### src/rtl/audio_pkg.sv
// audio_pkg: shared types and helpers for the audio capture controller.
//   state_e  - capture FSM state encoding
//   DataW    - default sample width
//   AddrW    - default sample RAM address width
//   sat_abs  - saturating magnitude of a sign-extended sample of width w
package audio_pkg;

    localparam int unsigned DataW = 16;
    localparam int unsigned AddrW = 14;

    typedef enum logic [1:0] {
        StIdle    = 2'd0,
        StArm     = 2'd1,
        StCapture = 2'd2,
        StDone    = 2'd3
    } state_e;

    // |x| for a w-bit two's complement value carried sign-extended in 32 bits.
    // The most negative value has no positive twin, so it clamps to the max positive.
    function automatic logic [31:0] sat_abs(input logic signed [31:0] x, input int unsigned w);
        logic [31:0] lim;
        logic [31:0] mag;
        lim = (32'd1 << (w - 1)) - 32'd1;
        mag = x[31] ? 32'(-x) : 32'(x);
        return (mag > lim) ? lim : mag;
    endfunction

endpackage

### src/rtl/audio_trig_detect.sv
// audio_trig_detect: amplitude trigger for the capture controller.
// Registers the saturating magnitude of each strobed sample and flags a hit in
// the following cycle, aligned with the registered sample.
//   clk_i, rst_ni   - clock, asynchronous active-low reset
//   sample_valid_i  - sample strobe (already qualified by the caller)
//   sample_i        - signed sample
//   level_i         - unsigned threshold on |sample|
//   hit_o           - one-cycle pulse: registered |sample| >= level_i
module audio_trig_detect
    import audio_pkg::*;
#(
    parameter int unsigned DATA_W = DataW
) (
    input  logic              clk_i,
    input  logic              rst_ni,
    input  logic              sample_valid_i,
    input  logic [DATA_W-1:0] sample_i,
    input  logic [DATA_W-1:0] level_i,
    output logic              hit_o
);

    logic              vld_q;
    logic [DATA_W-1:0] abs_q;

    always_ff @(posedge clk_i or negedge rst_ni) begin
        if (!rst_ni) begin
            vld_q <= 1'b0;
            abs_q <= '0;
        end else begin
            vld_q <= sample_valid_i;
            if (sample_valid_i) begin
                abs_q <= DATA_W'(sat_abs(32'(signed'(sample_i)), DATA_W));
            end
        end
    end

    assign hit_o = vld_q && (abs_q >= level_i);

endmodule

### src/rtl/audio_capture_ctrl.sv
// audio_capture_ctrl: sequences microphone samples into a single-port sample RAM.
//   clk_i, rst_ni        - clock, asynchronous active-low reset
//   start_i, stop_i      - single-cycle software commands
//   mode_cont_i          - 0 one-shot, 1 continuous ring capture
//   trig_en_i            - wait for amplitude trigger before capturing
//   trig_level_i         - trigger threshold on |sample|
//   len_i                - one-shot length (0 = full RAM)
//   data_mic_valid_i     - sample strobe
//   data_mic_i           - sample data
//   mem_we_o/addr/wdata  - RAM write port, write lands the cycle after a strobe
//   busy_o, armed_o      - status (ARM or CAPTURE / ARM only)
//   done_o               - one-cycle pulse on entry to DONE
//   wrapped_o            - sticky ring-wrap flag since last start
//   count_o              - samples written since start, saturating at 2^ADDR_W
module audio_capture_ctrl
    import audio_pkg::*;
#(
    parameter int unsigned ADDR_W = AddrW,
    parameter int unsigned DATA_W = DataW
) (
    input  logic              clk_i,
    input  logic              rst_ni,
    input  logic              start_i,
    input  logic              stop_i,
    input  logic              mode_cont_i,
    input  logic              trig_en_i,
    input  logic [DATA_W-1:0] trig_level_i,
    input  logic [ADDR_W-1:0] len_i,
    input  logic              data_mic_valid_i,
    input  logic [DATA_W-1:0] data_mic_i,
    output logic              mem_we_o,
    output logic [ADDR_W-1:0] mem_addr_o,
    output logic [DATA_W-1:0] mem_wdata_o,
    output logic              busy_o,
    output logic              armed_o,
    output logic              done_o,
    output logic              wrapped_o,
    output logic [ADDR_W:0]   count_o
);

    localparam logic [ADDR_W:0]   CountMax = {1'b1, {ADDR_W{1'b0}}};
    localparam logic [ADDR_W:0]   CountOne = (ADDR_W + 1)'(1);
    localparam logic [ADDR_W-1:0] AddrOne  = ADDR_W'(1);

    state_e            state_q;
    logic              mode_cont_q;
    logic [DATA_W-1:0] level_q;
    logic [ADDR_W:0]   len_eff_q;
    logic              vld_q;
    logic [DATA_W-1:0] smp_q;
    logic [ADDR_W-1:0] addr_q;
    logic [ADDR_W-1:0] addr_last_q;
    logic [DATA_W-1:0] data_last_q;
    logic [ADDR_W:0]   count_q;
    logic              wrapped_q;
    logic              stop_pend_q;

    logic              busy;
    logic              accept;
    logic              hit;
    logic              write_en;
    logic              last_write;
    logic [ADDR_W:0]   count_inc;

    assign busy   = (state_q == StArm) || (state_q == StCapture);
    // Strobes outside ARM/CAPTURE never enter the write pipeline.
    assign accept = data_mic_valid_i && busy;

    audio_trig_detect #(
        .DATA_W (DATA_W)
    ) u_trig (
        .clk_i          (clk_i),
        .rst_ni         (rst_ni),
        .sample_valid_i (accept),
        .sample_i       (data_mic_i),
        .level_i        (level_q),
        .hit_o          (hit)
    );

    // The write stage is the cycle after the strobe; in ARM the trigger hit
    // arrives in that same cycle, so the triggering sample is written on time.
    assign write_en   = vld_q && ((state_q == StCapture) || ((state_q == StArm) && hit));
    assign count_inc  = (count_q == CountMax) ? count_q : count_q + CountOne;
    assign last_write = !mode_cont_q && (count_inc == len_eff_q);

    always_ff @(posedge clk_i or negedge rst_ni) begin
        if (!rst_ni) begin
            state_q     <= StIdle;
            mode_cont_q <= 1'b0;
            level_q     <= '0;
            len_eff_q   <= '0;
            vld_q       <= 1'b0;
            smp_q       <= '0;
            addr_q      <= '0;
            addr_last_q <= '0;
            data_last_q <= '0;
            count_q     <= '0;
            wrapped_q   <= 1'b0;
            stop_pend_q <= 1'b0;
        end else begin
            vld_q <= accept;
            if (accept) begin
                smp_q <= data_mic_i;
            end

            if (write_en) begin
                addr_q      <= addr_q + AddrOne;
                addr_last_q <= addr_q;
                data_last_q <= smp_q;
                count_q     <= count_inc;
                if (mode_cont_q && (&addr_q)) begin
                    wrapped_q <= 1'b1;
                end
            end

            unique case (state_q)
                StIdle: begin
                    // start beats a simultaneous stop simply by not looking at stop here
                    if (start_i) begin
                        mode_cont_q <= mode_cont_i;
                        level_q     <= trig_level_i;
                        len_eff_q   <= (len_i == '0) ? CountMax : {1'b0, len_i};
                        addr_q      <= '0;
                        count_q     <= '0;
                        wrapped_q   <= 1'b0;
                        stop_pend_q <= 1'b0;
                        state_q     <= trig_en_i ? StArm : StCapture;
                    end
                end
                StArm: begin
                    if (write_en) begin
                        state_q <= (stop_i || last_write) ? StDone : StCapture;
                    end else if (stop_i) begin
                        state_q <= StIdle;
                    end
                end
                StCapture: begin
                    if (write_en) begin
                        if (stop_i || stop_pend_q || last_write) begin
                            state_q <= StDone;
                        end
                    end else if (stop_i) begin
                        // A stop alongside a strobe waits one cycle for that sample's write.
                        if (data_mic_valid_i) begin
                            stop_pend_q <= 1'b1;
                        end else begin
                            state_q <= StDone;
                        end
                    end
                end
                StDone: begin
                    state_q <= StIdle;
                end
                default: begin
                    state_q <= StIdle;
                end
            endcase
        end
    end

    // Address/data hold the last written values while no write is in progress.
    assign mem_we_o    = write_en;
    assign mem_addr_o  = write_en ? addr_q : addr_last_q;
    assign mem_wdata_o = write_en ? smp_q : data_last_q;
    assign busy_o      = busy;
    assign armed_o     = (state_q == StArm);
    assign done_o      = (state_q == StDone);
    assign wrapped_o   = wrapped_q;
    assign count_o     = count_q;

endmodule
### config.mk
export PLATFORM = asap7
export DESIGN_NAME = audio_capture_ctrl
export DESIGN_NICKNAME = d
export VERILOG_FILES = /design/src/rtl/audio_pkg.sv /design/src/rtl/audio_trig_detect.sv /design/src/rtl/audio_capture_ctrl.sv
export SDC_FILE = /design/constraint.sdc
export NUM_CORES = 1
export LEC_CHECK = 0
export BUFFER_PORTS_ARGS = -buffer_cell BUFx2_ASAP7_75t_R
export CAP_MARGIN = 20
export CELL_PAD_IN_SITES_DETAIL_PLACEMENT = 1
export CELL_PAD_IN_SITES_GLOBAL_PLACEMENT = 1
export CORE_ASPECT_RATIO = 1.75
export CORE_MARGIN = 1.2
export CORE_UTILIZATION = 48
export CORNER = BC
export CTS_CLUSTER_SIZE = 24
export DETAILED_ROUTE_END_ITERATION = 8
export MAX_ROUTING_LAYER = M5
export PLACE_DENSITY = 0.92
export SLEW_MARGIN = 20
export SYNTH_ARGS = -nofsm -noshare
export SYNTH_HDL_FRONTEND = slang
export SYNTH_SLANG_ARGS = --single-unit
### constraint.sdc
# times in ps, capacitances in fF
create_clock -name clk_i -period 390 [get_ports clk_i]
set_input_delay 78 -clock clk_i [delete_from_list [all_inputs] [get_ports clk_i]]
set_output_delay 78 -clock clk_i [all_outputs]
set_load 1 [all_outputs]
### asap7_excerpts/config.mk
# Excerpt of asap7/config.mk
# The design's config.mk overrides what is set with ?=.
export DONT_USE_CELLS          = *x1p*_ASAP7* *xp*_ASAP7*
export DONT_USE_CELLS          += SDF* ICG*
export IO_PLACER_H             ?= M4
export IO_PLACER_V             ?= M5
export MIN_ROUTING_LAYER       ?= M2
export MIN_CLK_ROUTING_LAYER   ?= M4
export MAX_ROUTING_LAYER       ?= M7
### asap7_excerpts/tech.lef
# Excerpt of asap7/lef/asap7_tech_1x_201209.lef
LAYER M2
  TYPE ROUTING ;
  DIRECTION HORIZONTAL ;
  WIDTH 0.018 ;
  PITCH 0.045 0.036 ;
END M2
LAYER M3
  TYPE ROUTING ;
  DIRECTION VERTICAL ;
  PITCH 0.036 ;
  WIDTH 0.018 ;
END M3
LAYER M4
  TYPE ROUTING ;
  DIRECTION HORIZONTAL ;
  PITCH 0.048 ;
  WIDTH 0.024 ;
END M4
LAYER M5
  TYPE ROUTING ;
  DIRECTION VERTICAL ;
  PITCH 0.048 ;
  WIDTH 0.024 ;
END M5
LAYER M6
  TYPE ROUTING ;
  DIRECTION HORIZONTAL ;
  PITCH 0.064 ;
  WIDTH 0.032 ;
END M6
LAYER M7
  TYPE ROUTING ;
  DIRECTION VERTICAL ;
  PITCH 0.064 ;
  WIDTH 0.032 ;
  TYPE ROUTING ;
  DIRECTION VERTICAL ;
END M7
# Excerpt of asap7/lef/asap7sc7p5t_28_R_1x_220121a.lef
SITE asap7sc7p5t
  CLASS CORE ;
  SIZE 0.054 BY 0.270 ;
END asap7sc7p5t
### asap7_excerpts/setRC.tcl
# Excerpt of asap7/setRC.tcl
# kohm/um and fF/um, for estimates until the routed wires are extracted.
set_layer_rc -layer M2 -resistance 4.62311E-02 -capacitance 1.84542E-01
set_layer_rc -layer M3 -resistance 3.63251E-02 -capacitance 1.53955E-01
set_layer_rc -layer M4 -resistance 2.03083E-02 -capacitance 1.89434E-01
set_layer_rc -layer M5 -resistance 1.93005E-02 -capacitance 1.71593E-01
set_layer_rc -layer M6 -resistance 1.18619E-02 -capacitance 1.76146E-01
set_layer_rc -layer M7 -resistance 1.25311E-02 -capacitance 1.47030E-01
set_wire_rc -signal -resistance 3.23151E-02 -capacitance 1.73323E-01
set_wire_rc -clock -resistance 5.13971E-02 -capacitance 1.44549E-01
### asap7_excerpts/cells.lib
/* Parts of the Liberty data used for synthesis and timing (excerpt, values as in the source). It
   holds, for a selection of cell families, the type with the most total area after synthesis of run
   1. Some cells of the worst setup path after synthesis of run 1 are included. Delay tables are
   given for some arcs of that path. Further tables are examples, with their first few index points
   only. All files have the units and conditions of the first. Everything else is left out. */
/* asap7/lib/NLDM/asap7sc7p5t_AO_RVT_FF_nldm_211120.lib.gz */
library (asap7sc7p5t_AO_RVT_FF_nldm_211120) {
  delay_model : table_lookup;
  capacitive_load_unit (1,ff);
  leakage_power_unit : "1pW";
  time_unit : "1ps";
  voltage_unit : "1V";
  nom_temperature : 0;
  nom_voltage : 0.77;
  operating_conditions (PVT_0P77V_0C) {
    process : 1;
    temperature : 0;
    voltage : 0.77;
  }
  lu_table_template (delay_template_7x7_x1) {
    variable_1 : input_net_transition;
    variable_2 : total_output_net_capacitance;
  }
  power_lut_template (power_template_7x7_x1) {
    variable_1 : input_transition_time;
    variable_2 : total_output_net_capacitance;
  }
  cell (AO21x1_ASAP7_75t_R) {
    area : 0.08748;
    leakage_power () {
      value : 82.0151;
    }
    pin (Y) {
      direction : output;
      function : "(A1 * A2) + (B)";
      internal_power () {
        related_pin : "B";
        when : "(!A1 * !A2)";
        rise_power (power_template_7x7_x1) {
          index_1 ("5, 10");
          index_2 ("0.72, 1.44, 2.88");
          values ( \
            "0.124563, 0.130423, 0.135505", \
            "0.118582, 0.123404, 0.128664" \
          );
        }
      }
    }
    pin (A1) {
      direction : input;
      capacitance : 0.620008;
    }
    pin (A2) {
      direction : input;
      capacitance : 0.634173;
    }
    pin (B) {
      direction : input;
      capacitance : 0.634463;
    }
  }
  cell (AOI21x1_ASAP7_75t_R) {
    area : 0.11664;
    pin (Y) {
      direction : output;
      function : "(!A1 * !B) + (!A2 * !B)";
      timing () {
        related_pin : "A2";
        timing_sense : negative_unate;
        timing_type : combinational;
        cell_rise (delay_template_7x7_x1) {
          index_1 ("5, 10, 20, 40, 80, 160, 320");
          index_2 ("0.36, 0.72, 1.44, 2.88, 5.76, 11.52, 23.04");
          values ( \
            "6.61904, 7.57595, 9.43794, 13.1391, 20.4504, 35.0378, 64.2007", \
            "7.76555, 8.77546, 10.6628, 14.3608, 21.6687, 36.3202, 65.4578", \
            "9.39493, 10.5845, 12.7651, 16.7629, 24.143, 38.7732, 67.8957", \
            "11.7534, 13.1869, 15.8286, 20.4805, 28.7235, 43.594, 72.5818", \
            "15.2158, 17.0023, 20.3459, 26.1667, 36.0269, 52.7429, 82.5106", \
            "20.6427, 22.9044, 27.1395, 34.3163, 46.5634, 66.3428, 100.886", \
            "29.273, 32.1719, 37.6842, 47.0505, 62.379, 87.3435, 128.041" \
          );
        }
      }
    }
    pin (A1) {
      direction : input;
      capacitance : 1.23979;
    }
    pin (A2) {
      direction : input;
      capacitance : 1.08977;
    }
    pin (B) {
      direction : input;
      capacitance : 1.24162;
    }
  }
}
/* asap7/lib/NLDM/asap7sc7p5t_INVBUF_RVT_FF_nldm_220122.lib.gz */
library (asap7sc7p5t_INVBUF_RVT_FF_nldm_211120) {
  lu_table_template (delay_template_7x7_x1) {
    variable_1 : input_net_transition;
    variable_2 : total_output_net_capacitance;
  }
  cell (BUFx3_ASAP7_75t_R) {
    area : 0.08748;
    pin (Y) {
      direction : output;
      function : "A";
      timing () {
        related_pin : "A";
        timing_sense : positive_unate;
        timing_type : combinational;
        cell_fall (delay_template_7x7_x1) {
          index_1 ("5, 10, 20, 40, 80, 160, 320");
          index_2 ("1.44, 2.88, 5.76, 11.52, 23.04, 46.08, 92.16");
          values ( \
            "12.1753, 13.7857, 16.5021, 21.2998, 30.376, 48.2728, 83.9723", \
            "13.7892, 15.4008, 18.1104, 22.91, 31.9999, 49.9048, 85.5989", \
            "16.8735, 18.4813, 21.196, 26.0084, 35.091, 52.977, 88.6855", \
            "21.4569, 23.1935, 26.0286, 30.9357, 40.0614, 57.9568, 93.6266", \
            "27.9178, 29.7985, 32.795, 37.8172, 47.0131, 64.9496, 100.498", \
            "36.7644, 38.8452, 42.1467, 47.4446, 56.6964, 74.5096, 110.114", \
            "49.6091, 51.953, 55.6697, 61.3955, 71.0156, 88.8578, 124.479" \
          );
        }
      }
    }
    pin (A) {
      direction : input;
      capacitance : 0.693513;
    }
  }
}
/* asap7/lib/NLDM/asap7sc7p5t_SIMPLE_RVT_FF_nldm_211120.lib.gz */
library (asap7sc7p5t_SIMPLE_RVT_FF_nldm_250407) {
  cell (AND2x2_ASAP7_75t_R) {
    area : 0.08748;
    cell_leakage_power : 91.3895;
    leakage_power () {
      value : 91.3895;
    }
    pin (Y) {
      direction : output;
      function : "(A * B)";
    }
    pin (A) {
      direction : input;
      capacitance : 0.565527;
    }
    pin (B) {
      direction : input;
      capacitance : 0.577011;
    }
  }
  cell (NOR2x1_ASAP7_75t_R) {
    area : 0.08748;
    cell_leakage_power : 45.8729;
    leakage_power () {
      value : 45.8729;
    }
    pin (Y) {
      direction : output;
      function : "(!A * !B)";
    }
    pin (A) {
      direction : input;
      capacitance : 1.08944;
    }
    pin (B) {
      direction : input;
      capacitance : 1.10419;
    }
  }
  cell (XNOR2x2_ASAP7_75t_R) {
    area : 0.16038;
    cell_leakage_power : 154.365;
    leakage_power () {
      value : 154.365;
    }
    pin (Y) {
      direction : output;
      function : "(A * B) + (!A * !B)";
    }
    pin (A) {
      direction : input;
      capacitance : 1.08224;
    }
    pin (B) {
      direction : input;
      capacitance : 1.01434;
    }
  }
}
/* asap7/lib/NLDM/asap7sc7p5t_SEQ_RVT_FF_nldm_220123.lib */
library (asap7sc7p5t_SEQ_RVT_FF_nldm_220123) {
  power_lut_template (passive_power_template_7x1) {
    variable_1 : input_transition_time;
  }
  cell (DFFASRHQNx1_ASAP7_75t_R) {
    area : 0.37908;
    leakage_power () {
      value : 190.671;
    }
    pin (QN) {
      direction : output;
      function : "IQN";
    }
    pin (CLK) {
      direction : input;
      capacitance : 0.503152;
      internal_power () {
        when : "(!D * !RESETN * !SETN * !QN)";
        rise_power (passive_power_template_7x1) {
          index_1 ("5, 10");
          values ( \
            "0.3345, 0.32966" \
          );
        }
      }
    }
    pin (D) {
      direction : input;
      capacitance : 0.623429;
    }
    pin (RESETN) {
      direction : input;
      capacitance : 0.802909;
    }
    pin (SETN) {
      direction : input;
      capacitance : 1.16446;
    }
    ff (IQN,IQNN) {
      clear : "!SETN";
      clocked_on : "CLK";
      next_state : "!D";
      preset : "!RESETN";
    }
  }
}
# ---- After elaboration in Yosys (flattened, before gate mapping)
# Cells that the tools add are included.
# Widths: inputs -> output; s select.
dict set report word_totals {
  regBits 128
  in_bits 53
  output_inout_bits 50
  elab_cells 81
}
dict set report classes {
  add_sub_neg 3
  n_lt_le_gt_ge 2
  eq_ne 13
  mux 31
  n_reduce_logical 19
}
# cell n
set ops {}
lappend ops {{$mux 15} 5}
lappend ops {{$mux 14} 4}
lappend ops {{$gt 32x15->1 const B} 1}
lappend ops {{$mux 16} 2}
lappend ops {{$mux 32} 1}
lappend ops {{$neg 16->32} 1}
lappend ops {{$ge 16x16->1} 1}
lappend ops {{$mux 2} 8}
lappend ops {{$add 15x1->15 const B} 1}
lappend ops {{$eq 15x15->1} 1}
lappend ops {{$eq 15x15->1 const B} 1}
lappend ops {{$add 14x1->14 const B} 1}
lappend ops {{$logic_not 14->1} 1}
lappend ops {{$reduce_and 14->1} 1}
lappend ops {{$reduce_and 5->1} 2}
lappend ops {{$mux 1} 9}
lappend ops {{$ne 3x3->1 const B} 3}
lappend ops {{$ne 2x2->1 const B} 4}
lappend ops {{$pmux 2 s4} 1}
lappend ops {{$logic_and 1x1->1} 6}
lappend ops {{$logic_or 1x1->1} 5}
lappend ops {{$eq 2x2->1 const B} 2}
lappend ops {{$ne 3x2->1 const B} 1}
lappend ops {{$eq 2x1->1 const B} 1}
lappend ops {{5 further kinds} 5}

# ---- Longest topological paths before layout
# Gate-level depths: netlist of run 1.
dict set report logic_depth {
  depth_word 8
  mapped_depth 10
  ltp_nobuf 9
}

# ---- Hierarchy
# From an unflattened synthesis of run 1, not the netlist that was laid out.
dict set report unflattened {
  cells_unflattened 665
  hier_area_um2 101.302
}
# mod n_inst cells_per_inst area_per_inst_um2 seq_area_each_um2
set by_module_without_submodules {}
lappend by_module_without_submodules {audio_capture_ctrl 1 536 82.435 42.457}
lappend by_module_without_submodules {audio_trig_detect 1 129 18.867 6.065}

# ---- Worst setup path after synthesis of run 1
# OpenSTA, ideal clock, no wires.
dict set report synth_timing {
  path_type {register -> output}
  start {register u_trig.abs_q[11]}
  end {output mem_wdata_o[10]}
  t_arrival_ps 270.3
  required_ps 312.0
  slack_ps 41.7
  stages_incl_launch_ff 11
  n_path_buf 2
  path_cell_list {DFFASRHQNx1 > XNOR2x1 > OA211x2 > AO221x1 > AO32x1 > AO21x1 > AOI21x1 > INVx2 > BUFx3 > BUFx4f > AOI21x1}
}
dict set report synth_via {
  elab_chain_len 6
}
# element line_no
set synth_rtl {}
lappend synth_rtl {{start: declaration} audio_trig_detect.sv:23} ;# logic [DATA_W-1:0] abs_q;
lappend synth_rtl {{start signal: assignment} audio_trig_detect.sv:32} ;# abs_q <= DATA_W'(sat_abs(32'(signed'(sample_i)), DATA_W));
lappend synth_rtl {{$ge 16x16->1} audio_trig_detect.sv:37} ;# assign hit_o = vld_q && (abs_q >= level_i);
lappend synth_rtl {{$logic_and 1x1->1} audio_trig_detect.sv:37}
lappend synth_rtl {{$logic_and 1x1->1} audio_capture_ctrl.sv:82} ;# assign write_en = vld_q && ((state_q == StCapture) || ((state_q == StArm) && hit));
lappend synth_rtl {{$logic_or 1x1->1} audio_capture_ctrl.sv:82}
lappend synth_rtl {{$logic_and 1x1->1} audio_capture_ctrl.sv:82}
lappend synth_rtl {{$mux 16} n/a}
lappend synth_rtl {{end: declaration} audio_capture_ctrl.sv:33} ;# output logic [DATA_W-1:0] mem_wdata_o,
# Every way passes these cells.

# ---- Final worst setup path of run 1
dict set report layout_timing {
  start {register u_trig.abs_q[6]}
  end {output mem_wdata_o[14]}
}
# Same word-level chain as after synthesis.

# ---- Use of the excerpt's cells after synthesis of run 1
# cell_type n area_um2
set synth_cell_usage {}
lappend synth_cell_usage {DFFASRHQNx1 127 48.143}
lappend synth_cell_usage {AO21x1 63 5.511}
lappend synth_cell_usage {AND2x2 59 5.161}
lappend synth_cell_usage {AOI21x1 34 3.966}
lappend synth_cell_usage {XNOR2x2 23 3.689}
lappend synth_cell_usage {NOR2x1 39 3.412}
lappend synth_cell_usage {BUFx3 6 0.525}
lappend synth_cell_usage {{other types (33)} 317 30.341}
lappend synth_cell_usage {{all cells} 668 100.748}

# ---- Slew, load and delay along the worst setup path after synthesis of run 1
# OpenSTA, ideal clock, no wires.
dict set report synth_path_start {
  path_type {register -> output}
  launch_clk_at_ps 0.0
}
# cell_type pins edge_in_out input_transition_ps fanout output_load_fF cell_delay_ps
set synth_path_arcs {}
lappend synth_path_arcs {DFFASRHQNx1 {CLK -> QN} {rise -> fall} 0.0 4 5.07 52.5}
lappend synth_path_arcs {XNOR2x1 {B -> Y} {fall -> fall} 37.2 1 0.44 20.4}
lappend synth_path_arcs {OA211x2 {C -> Y} {fall -> fall} 11.2 2 1.18 28.5}
lappend synth_path_arcs {AO221x1 {A1 -> Y} {fall -> fall} 10.6 1 0.44 20.5}
lappend synth_path_arcs {AO32x1 {B2 -> Y} {fall -> fall} 7.4 2 1.61 24.6}
lappend synth_path_arcs {AO21x1 {B -> Y} {fall -> fall} 12.9 4 3.45 24.1}
lappend synth_path_arcs {AOI21x1 {A1 -> Y} {fall -> rise} 20.0 9 6.04 24.3}
lappend synth_path_arcs {INVx2 {A -> Y} {rise -> fall} 40.5 6 3.71 14.3}
lappend synth_path_arcs {BUFx3 {A -> Y} {fall -> fall} 17.7 10 11.06 24.9}
lappend synth_path_arcs {BUFx4f {A -> Y} {fall -> fall} 21.3 10 10.90 23.4}
lappend synth_path_arcs {AOI21x1 {A2 -> Y} {fall -> rise} 17.1 2 1.62 12.6}
dict set report synth_capture {
  t_arrival_ps 270.3
  required_ps 312.0
  slack_ps 41.7
}

==> flow_summary.yaml, run 1 <==
placement:
  portBuffers: 102
  dp_hpwl_microns: 1705
  placedInstanceArea_sq_um: 116.1
  gp_congestion: 0.5562
global_route:
  grt_pass1_vias: 7162
  overflow: 0
  grt_max_degree: 58
  grt_pass1_wl_microns: 3769
  grt_usage: 0.1344
yosys:
  ys.flop_type: "DFFASRHQNx1"
  syn_avg_cell_area_sq_um: 0.1508
  synthCells: 668
  ys_types: 40
  seq_area_frac_synth: 0.4779
  postSynthRegisterBits: 127
  netlist_area_sq_um: 100.7
  async_flop_share: 1.000
  yosysWarnings: 1
worst_setup_path:
  cp.required_ps: 312
  cp.arrival_ps: 323
  cp_max_fo: 7
  r2r-end: "count_o[13]"
  slowest_stage: "DFFASRHQNx1"
  cp-start-kind: "flip-flop"
  crit_end: "mem_wdata_o[14]"
  cp.buffers_inverters: 3
  crit_start: "u_trig.abs_q[6]"
  worstPathCellList: "XNOR2x2 > OA211x2 > OA211x2 > AO221x1 > AO21x2 > AOI21x1 > BUFx6f > BUFx10 > AND2x2 > AOI21x1 > BUFx3"
  path_delay_family: "compound AO/OA/AOI/OAI gates"
  max_stage_delay_ps: 46
  ff2ff_setup_slack_ps: 76
  rr_worst_depth: 11
  criticalPathCategory: "flip-flop to primary output"
  end_kind: "primary output"
  rr_startpoint: "u_trig.abs_q[6]"
  cp.depth: 11
route:
  drc: 0
  firstDrtPassIters: 4
  drtIter0Drc: 126
  post_drt_wl_per_cell_microns: 2.263
  vias_per_cell: 6.696
  vias: 7091
  wl_microns: 2397
  ant_nets: 0
timing:
  min_period_ps: 401.4
  slew_viol_final: 0
  finalHoldViolations: 0
  fmax_ghz: 2.491
  finalCritPeriodShare: 1.029
  rsz0062_at_grt: "true"
  setup_viol: 30
  tightest_slew_ps: 167.4
  relSlewSlack: 0.4769
  worst_slack_ps: -11.37
  clock_skew_ps: 5.118
clocking:
  cts_tree: "done"
  cts_root_buffer: "BUFx4"
  insertion_delay_ps: 64
  clockBufferDepth: 2
  clkTransAtPathRegs_ps: 11
  htreeDepth: 4
  cts.sinks: 127
  cts_made_buffers: 17
final_layout:
  layout-drive-gt1-share: 0.3373
  nNetsFinal: 959
  fin_area_sq_um: 124.1
  n_antenna_cell: 0
  areaGrowthSynthToFinish_pct: 23.23
  fill_cells: 1489
floorplan:
  ios: 103
  num_rows: 70
  coreArea_sq_um: 206.2
  die_h_microns: 21.56
  dieArea_sq_um: 287.9
  fp.dieW_microns: 13.35
  initial_core_util: 0.4887
power_and_ir_drop:
  peakVddDrop_uv: 10230
  leakage_uw: 0.06259
  power_uw: 2681
  powerDensity_mw_per_mm2: 21590
flow_run:
  maxCapViolCount: 0
outcome:
  outcome: "complete, but fails checks"
  failed_checks: "negative setup slack"
worst_hold_path:
  hp-class: "input port to flip-flop"
-- cell usage in the layout (no fill, tap or decap), drive strengths merged, types with 2 or more instances in the layout --
cell / n
AOI21: 34
INV: 71
NOR3: 2
OR4: 17
OA21: 19
XOR2: 7
DFFASRHQN: 127
OAI21: 19
OAI22: 4
AND5: 3
OA211: 17
AOI22: 15
NOR2: 39
OR2: 8
AO21: 63
BUF: 153
TIEHI: 127
AND4: 4
OR5: 7
AO31: 2
AOI221: 2
AO22: 4
OA22: 3
NAND2: 15
AND3: 27
XNOR2: 26
AO221: 5
OR3: 34
AND2: 59
NAND3: 2
-- worst reg2reg max path, stage by stage (launching register included) --
cell         delay (ps)
DFFASRHQNx1          46
XNOR2x2              28
OA211x2              26
OA211x2              26
AO221x1              23
AO21x2               20
AOI21x1              11
BUFx6f               19
BUFx12f              23
BUFx3                33
OR3x1                27
AND3x1               19
-- where the power goes --
part / internal, uW / switching [uW] / total, uW
logic: 661 / 597 / 1260
clock network: 311 / 220 / 531
registers: 736 / 156 / 892
total: 1710 / 973 / 2680
-- logic make-up (layout without fill, tap and decap cells) --
logic type | count (synthesis) | count (layout) | synth area share
buffers and inverters | 99 | 224 | 0.05644
AND/OR/NAND/NOR | 217 | 217 | 0.1974
flip-flops | 127 | 127 | 0.4779
AO/OA/AOI/OAI | 191 | 191 | 0.2149
other | 1 | 127 | 0.0004342
XOR/XNOR | 33 | 33 | 0.05297
-- synth_stat cells, types with 7 or more instances --
cell	count	area, sq um
DFFASRHQNx1	127	48.14
AO21x1	63	5.511
AND2x2	59	5.161
INVx1	59	2.581
NOR2x1	39	3.412
AOI21x1	34	3.966
OR3x1	34	2.974
BUFx2	31	2.260
AND3x1	27	2.362
XNOR2x2	23	3.689
OA21x2	19	1.939
OAI21x1	19	2.216
OA211x2	17	1.983
OR4x1	17	1.735
AOI22x1	15	2.187
NAND2x1	15	1.312
OR2x2	8	0.6998
XOR2x2	7	1.123
-- state kept, by name, summed over array words and instances, names as in the netlist --
register      cells
addr_last_q      14
mode_cont_q       1
addr_q           14
state_q           2
len_eff_q        15
u_trig.vld_q      1
u_trig.abs_q     15
data_last_q      16
level_q          16
smp_q            16
wrapped_o         1
stop_pend_q       1
count_o          15
-- repair_timing --
item,CTS,global route
resized for setup,21,26
pin swaps,4,2
endpoints found under the setup margin,31,31
gates cloned,4,0
setup buffers,13,1
hold buffers,0,0
-- layer usage --
layer | wire length, microns | vias to the layer above | global-route usage
M7 | 0 | - | -
M6 | 0 | 0 | -
M5 | 77 | 0 | 0.03065
M4 | 179 | 70 | 0.03045
M3 | 1404 | 370 | 0.2453
M2 | 735 | 3998 | 0.1896
M1 | - | 2653 | -
-- worst min-delay path by stage --
stage	end	slack, ps	cells past startpoint	startpoint
finish	level_q[9]	28	2	trig_level_i[9]
global route	level_q[9]	24	2	trig_level_i[9]
CTS	level_q[9]	26	2	trig_level_i[9]
detailed placement	u_trig.abs_q[9]	39	1	u_trig.abs_q[9]
global placement	addr_last_q[0]	37	1	addr_last_q[0]
floorplan	u_trig.abs_q[0]	36	1	u_trig.abs_q[0]
-- per-stage QoR --
step / worst slack [ps] / cells / utilization / hold WS (ps) / TNS, ps
3_5_place_dp: 26.91 / 1009 / 0.5634 / 38.78 / 0
2_1_floorplan: 41.68 / 794 / - / 36.25 / 0
4_1_cts: -16.02 / 1058 / 0.5984 / 26.15 / -413.7
3_3_place_gp: 26.43 / 1009 / 0.5634 / 37.38 / 0
5_1_grt: -21.82 / 1059 / 0.6022 / 24.23 / -586.8
6_report: -11.37 / 1059 / 0.6022 / 27.56 / -286.1
-- cell type report --
type,instances,area [sq um],share of cell area
Timing Repair Buffer,132,11.47,0.09243
Clock inverter,11,0.9623,0.007751
Tie cell,127,5.555,0.04474
Tap cell,140,4.082,0.03288
Sequential cell,127,48.14,0.3878
Inverter,60,2.683,0.02161
Clock buffer,21,4.126,0.03324
Multi-Input combinational cell,441,47.12,0.3796
Note: power is estimated with default switching activity, not from simulation.
==> run 2, diff against run 1 <==
--- a/config.mk
+++ b/config.mk
@@ -10,11 +10,11 @@
 export CELL_PAD_IN_SITES_DETAIL_PLACEMENT = 1
 export CELL_PAD_IN_SITES_GLOBAL_PLACEMENT = 1
 export CORE_ASPECT_RATIO = 1.75
-export CORE_MARGIN = 1.2
 export CORE_UTILIZATION = 48
 export CORNER = BC
 export CTS_CLUSTER_SIZE = 24
 export DETAILED_ROUTE_END_ITERATION = 8
+export GPL_TIMING_DRIVEN = 0
 export MAX_ROUTING_LAYER = M5
 export PLACE_DENSITY = 0.92
 export SLEW_MARGIN = 20
==> constraint.sdc (replaced) <==
# times in ps, capacitances in fF
create_clock -name clk_i -period 390 [get_ports clk_i]
set_input_delay 78 -clock clk_i [delete_from_list [all_inputs] [get_ports clk_i]]
set_output_delay 78 -clock clk_i [all_outputs]
set_load 5 [all_outputs]
==> run 2 against run 1 <==
The run still ends with negative setup slack unresolved; wire length grew 7.3%; combinational power grew 25%; critical path type unchanged; clock skew shrank 0.51 ps.
==> flow_summary.yaml, run 2 (same netlist as run 1, synthesis figures left out) <==
floorplan:
  initial_core_util: 0.4887
  fp.dieW_microns: 12.95
  num_rows: 70
  ios: 103
  coreArea_sq_um: 206.2
  die_h_microns: 21.16
  dieArea_sq_um: 274.1
placement:
  dp_hpwl_microns: 1860
  gp_congestion: 0.5835
  place_inst: 1037
  portBuffers: 101
worst_setup_path:
  slowest_stage: "DFFASRHQNx1"
  rr_startpoint: "u_trig.abs_q[6]"
  crit_start: "u_trig.abs_q[6]"
  cp-start-kind: "flip-flop"
  ff2ff_setup_slack_ps: 68
  cp_max_fo: 10
  rr_worst_depth: 13
  worstPathCellList: "XNOR2x2 > OA211x2 > OA211x2 > AO221x1 > AO21x2 > AOI21x1 > BUFx3 > BUFx6f > AND2x2 > AOI21x1 > BUFx3"
  cp.arrival_ps: 342
  r2r-end: "addr_q[12]"
  cp.required_ps: 312
  end_kind: "primary output"
  criticalPathCategory: "flip-flop to primary output"
  max_stage_delay_ps: 45
  crit_end: "mem_wdata_o[9]"
final_layout:
  reg.largest.list: "data_last_q (16), level_q (16), smp_q (16)"
  regArea_sq_um: 48.14
  nNetsFinal: 1006
  fill_cells: 1476
  n_antenna_cell: 0
  areaGrowthSynthToFinish_pct: 28.41
  layout-drive-gt1-share: 0.3665
  multi_input_area_sq_um: 47.30
  final_cells: 1106
  final_cell_mix: "DFFASRHQNx1, TIEHIx1, BUFx2, BUFx3, AO21x1"
timing:
  fmax_ghz: 2.383
  setup_viol: 31
  clock_skew_ps: 4.609
  hold_slack_ps: 23.78
  finalHoldViolations: 0
  worst_slack_ps: -29.59
  min_period_ps: 419.6
  tightest_slew_ps: 96.68
  finalCritPeriodShare: 1.076
  relSlewSlack: 0.6979
  slew_viol_final: 0
  rsz0062_at_grt: "true"
global_route:
  grt_pass1_wl_microns: 3972
  grt_pass1_vias: 7384
  overflow: 0
  grt_max_degree: 50
  grt_usage: 0.1512
route:
  firstDrtPassIters: 4
  wl_microns: 2573
  vias: 7536
  drc: 0
  ant_nets: 0
  post_drt_wl_per_cell_microns: 2.326
  vias_per_cell: 6.814
  drtIter0Drc: 130
clocking:
  postCtsHoldBufs: 0
  cts.sinks: 127
  insertion_delay_ps: 64
  cts_tree: "done"
  cts_root_buffer: "BUFx4"
  clkTransAtPathRegs_ps: 11
  cts_made_buffers: 17
  htreeDepth: 4
  clockBufferDepth: 2
outcome:
  failed_checks: "negative setup slack"
  outcome: "complete, but fails checks"
power_and_ir_drop:
  leakage_uw: 0.06857
  peakVddDrop_uv: 10290
  powerDensity_mw_per_mm2: 23260
flow_run:
  maxCapViolCount: 0
worst_hold_path:
  hp-class: "input port to async pin"
## run 2: changes by cell type in the layout (fill, tap and decap cells not counted), moves of 2 or more
cell     delta
AND2x2      -6
AND2x4      +6
BUFx12f     +2
BUFx16f     +2
BUFx2      +17
BUFx3      +22
BUFx6f      +7
INVx3       +2
INVx5       -5
NAND2x1     +3
NAND2x2     -3
## run 2: routing by layer
metal	vias up	routed length, microns	global-route usage
M7	-	0	-
M6	0	0	-
M5	0	90	0.03449
M4	75	178	0.02926
M3	446	1518	0.2749
M2	4267	787	0.2183
M1	2748	-	-
## run 2: cell type report
cell class                 instances  area share
buffer                            36     0.02772
clock buffer                      24     0.03561
clock inverter                     8    0.004733
inverter                          60     0.02040
multi-input combinational        441      0.3656
sequential                       127      0.3721
tap                              140     0.03156
tie                              127     0.04294
timing repair buffer             143     0.09929
## run 2: report_power, final
| group | leakage (uW) | total [uW] | internal, uW | switching [uW] |
|---|---|---|---|---|
| combinational | 0.0494 | 1570 | 781 | 794 |
| sequential | 0.0144 | 889 | 736 | 153 |
| clock | 0.00474 | 545 | 336 | 210 |
## run 2: repair_timing
| action | 4_1_cts | 5_1_grt |
|---|---|---|
| pin swaps | 10 | 0 |
| resized for setup | 77 | 3 |
| gates cloned | 1 | 1 |
| setup buffers | 27 | 11 |
| setup endpoints to repair | 31 | 31 |
## run 2: worst min path at each step
stage	startpoint	to
final	rst_ni	count_o[9]
after global routing	rst_ni	count_o[9]
after CTS	rst_ni	count_o[9]
after detailed placement	addr_last_q[0]	addr_last_q[0]
after global placement	addr_last_q[0]	addr_last_q[0]
after floorplan	u_trig.abs_q[0]	u_trig.abs_q[0]
## run 2: critical path, delay by kind of cell (launching register included)
| kind | cells | cell delay [ps] |
|---|---|---|
| AND/OR/NAND/NOR | 1 | 17 |
| XOR/XNOR | 1 | 27 |
| buffers and inverters | 3 | 60 |
| flip-flops | 1 | 45 |
| AO/OA/AOI/OAI | 6 | 125 |
## run 2: through the flow
stage	area, sq um	setup TNS, ps	setup WS (ps)	power [uW]	util
global placement	117.7	-162.0	-11.92	2204	0.5709
detailed placement	118.4	-206.8	-13.73	2226	0.5741
floorplan	106.3	0	29.22	1954	-
finish	129.4	-761.4	-29.59	3010	0.6275
global route	129.4	-1136	-41.22	3097	0.6275
CTS	128.4	-809.4	-30.16	2967	0.6228
==> run 3, diff against run 2 <==
--- a/config.mk
+++ b/config.mk
@@ -15,7 +15,6 @@
 export CTS_CLUSTER_SIZE = 24
 export DETAILED_ROUTE_END_ITERATION = 8
 export GPL_TIMING_DRIVEN = 0
-export MAX_ROUTING_LAYER = M5
 export PLACE_DENSITY = 0.92
 export SLEW_MARGIN = 20
 export SYNTH_ARGS = -nofsm -noshare
==> constraint.sdc (replaced) <==
# times in ps, capacitances in fF
create_clock -name clk_i -period 410 [get_ports clk_i]
set_input_delay 82 -clock clk_i [delete_from_list [all_inputs] [get_ports clk_i]]
set_output_delay 82 -clock clk_i [all_outputs]
set_load 5 [all_outputs]
==> run 3 against run 2 <==
The run still ends with negative setup slack unresolved; design area decreased by 0.63%; critical path depth stayed put; register-to-register slack gained 30 ps; critical endpoint is now mem_wdata_o[13]; power shrank 5.5%; utilization down 0.40 points; first-iteration DRC count increased by 15%; largest power group unchanged; combinational power shrank 6%; wire length is 0.74% higher.
==> flow_summary.yaml, run 3 (same netlist as run 1, synthesis figures left out) <==
clocking:
  cts_tree: "done"
  clockBufferDepth: 2
  clkTransAtPathRegs_ps: 11
  postCtsHoldBufs: 0
  cts.sinks: 127
  insertion_delay_ps: 63
  htreeDepth: 4
  cts_made_buffers: 17
  cts_root_buffer: "BUFx4"
worst_setup_path:
  max_stage_delay_ps: 45
  end_kind: "primary output"
  cp.arrival_ps: 344
  rr_startpoint: "count_o[2]"
  ff2ff_setup_slack_ps: 98
  cp.required_ps: 328
  criticalPathCategory: "flip-flop to primary output"
  path_delay_family: "compound AO/OA/AOI/OAI gates"
  worstPathCellList: "XNOR2x2 > OA211x2 > OA211x2 > AO221x1 > AO21x2 > AOI21x1 > INVx2 > BUFx6f > BUFx6f > AOI21x1 > BUFx3"
  r2r-end: "state_q[0]"
  cp.buffers_inverters: 4
  rr_worst_depth: 9
  slowest_stage: "DFFASRHQNx1"
  cp_max_fo: 6
  cp-start-kind: "flip-flop"
final_layout:
  nNetsFinal: 1000
  reg.largest.list: "data_last_q (16), level_q (16), smp_q (16)"
  final_cell_mix: "DFFASRHQNx1, TIEHIx1, BUFx2, AO21x1, INVx1"
  areaGrowthSynthToFinish_pct: 27.60
  layout-drive-gt1-share: 0.3625
  fin_area_sq_um: 128.6
  final_util: 0.6236
  n_antenna_cell: 0
global_route:
  overflow: 0
  grt_usage: 0.1176
  grt_pass1_vias: 7364
  grt_pass1_wl_microns: 4027
  grt_max_degree: 50
power_and_ir_drop:
  p_seq_frac: 0.298
  leakage_uw: 0.06759
  p_sw_uw: 1100
  p_int_uw: 1743
  powerDensity_mw_per_mm2: 22120
  p_comb_frac: 0.520
  power_uw: 2844
  peakVddDrop_uv: 11530
  pwr-share-clk: 0.182
  p_sw_frac: 0.3870
route:
  vias_per_cell: 6.933
  wl_microns: 2592
  firstDrtPassIters: 4
  vias: 7626
  ant_nets: 0
  drtIter0Drc: 149
  post_drt_wl_per_cell_microns: 2.356
  drc: 0
timing:
  worst_slack_ps: -15.52
  setup_viol: 29
  finalHoldViolations: 0
  relSlewSlack: 0.6963
  tightest_slew_ps: 97.19
  hold_slack_ps: 27.43
  clock_skew_ps: 3.796
  min_period_ps: 425.5
  rsz0062_at_grt: "true"
  fmax_ghz: 2.350
  finalCritPeriodShare: 1.038
  slew_viol_final: 0
flow_run:
  maxCapViolCount: 0
placement:
  dp_hpwl_microns: 1860
  placedInstanceArea_sq_um: 118.4
  portBuffers: 101
  dp_slack_ps: 2.368
  gp_congestion: 0.5476
worst_hold_path:
  hp-class: "input port to async pin"
floorplan:
  initial_core_util: 0.4887
  coreArea_sq_um: 206.2
  num_rows: 70
  fp.dieW_microns: 12.95
  dieArea_sq_um: 274.1
  die_h_microns: 21.16
  ios: 103
outcome:
  failed_checks: "negative setup slack"
  outcome: "complete, but fails checks"
[run 3: cell types whose count changed in the layout (fill, tap and decap cells not counted), sizes merged]
cell / delta
BUF: -6
[run 3: worst reg2reg max path, delay by kind of cell, from the launching register on]
family,cells,stage delay [ps]
buffers and inverters,1,27
AO/OA/AOI/OAI,2,33
flip-flops,1,58
XOR/XNOR,1,32
AND/OR/NAND/NOR,5,146
[run 3: timing repair]
action | 4_1_cts | 5_1_grt
gates cloned | 1 | 0
setup buffers | 25 | 8
pin swaps | 10 | 3
resized for setup | 68 | 6
endpoints found under the setup margin | 31 | 31
[run 3: power by group through the flow]
stage               combinational, uW  clock, uW  sequential (uW)
floorplan                        1020          0              835
global placement                 1240          0              856
detailed placement               1260          0              858
CTS                              1430        519              846
global route                     1530        537              858
finish                           1480        519              848
[run 3: layout make-up]
type / instances / area [sq um]
Fill cell: 1476 / 77.61
Sequential cell: 127 / 48.14
Multi-Input combinational cell: 441 / 47.24
Timing Repair Buffer: 137 / 12.09
Tie cell: 127 / 5.555
Clock buffer: 24 / 4.607
Tap cell: 140 / 4.082
Buffer: 36 / 3.587
Inverter: 60 / 2.639
Clock inverter: 8 / 0.6124
[run 3: metrics by stage]
step                      instances  TNS [ps]
after floorplan                 794         0
final                          1100    -335.5
after global routing           1100    -679.2
after global placement         1035         0
after CTS                      1093    -344.0
after detailed placement       1037         0
[run 3: worst max path at each step]
stage / startpoint / end / depth (start not counted)
6_report: level_q[6] / mem_wdata_o[13] / 11
5_1_grt: level_q[6] / mem_wdata_o[13] / 11
4_1_cts: level_q[6] / mem_wdata_o[13] / 11
3_5_place_dp: u_trig.abs_q[11] / mem_wdata_o[9] / 11
3_3_place_gp: u_trig.abs_q[11] / mem_wdata_o[14] / 11
2_1_floorplan: u_trig.abs_q[11] / mem_addr_o[10] / 10
[run 3: routing by layer]
metal,global-route usage,wire [microns],up-vias
M1,-,-,2736
M2,0.2199,771,4355
M3,0.2783,1527,453
M4,0.02853,200,82
M5,0.03766,93,0
M6,0,0,0
M7,0,0,-
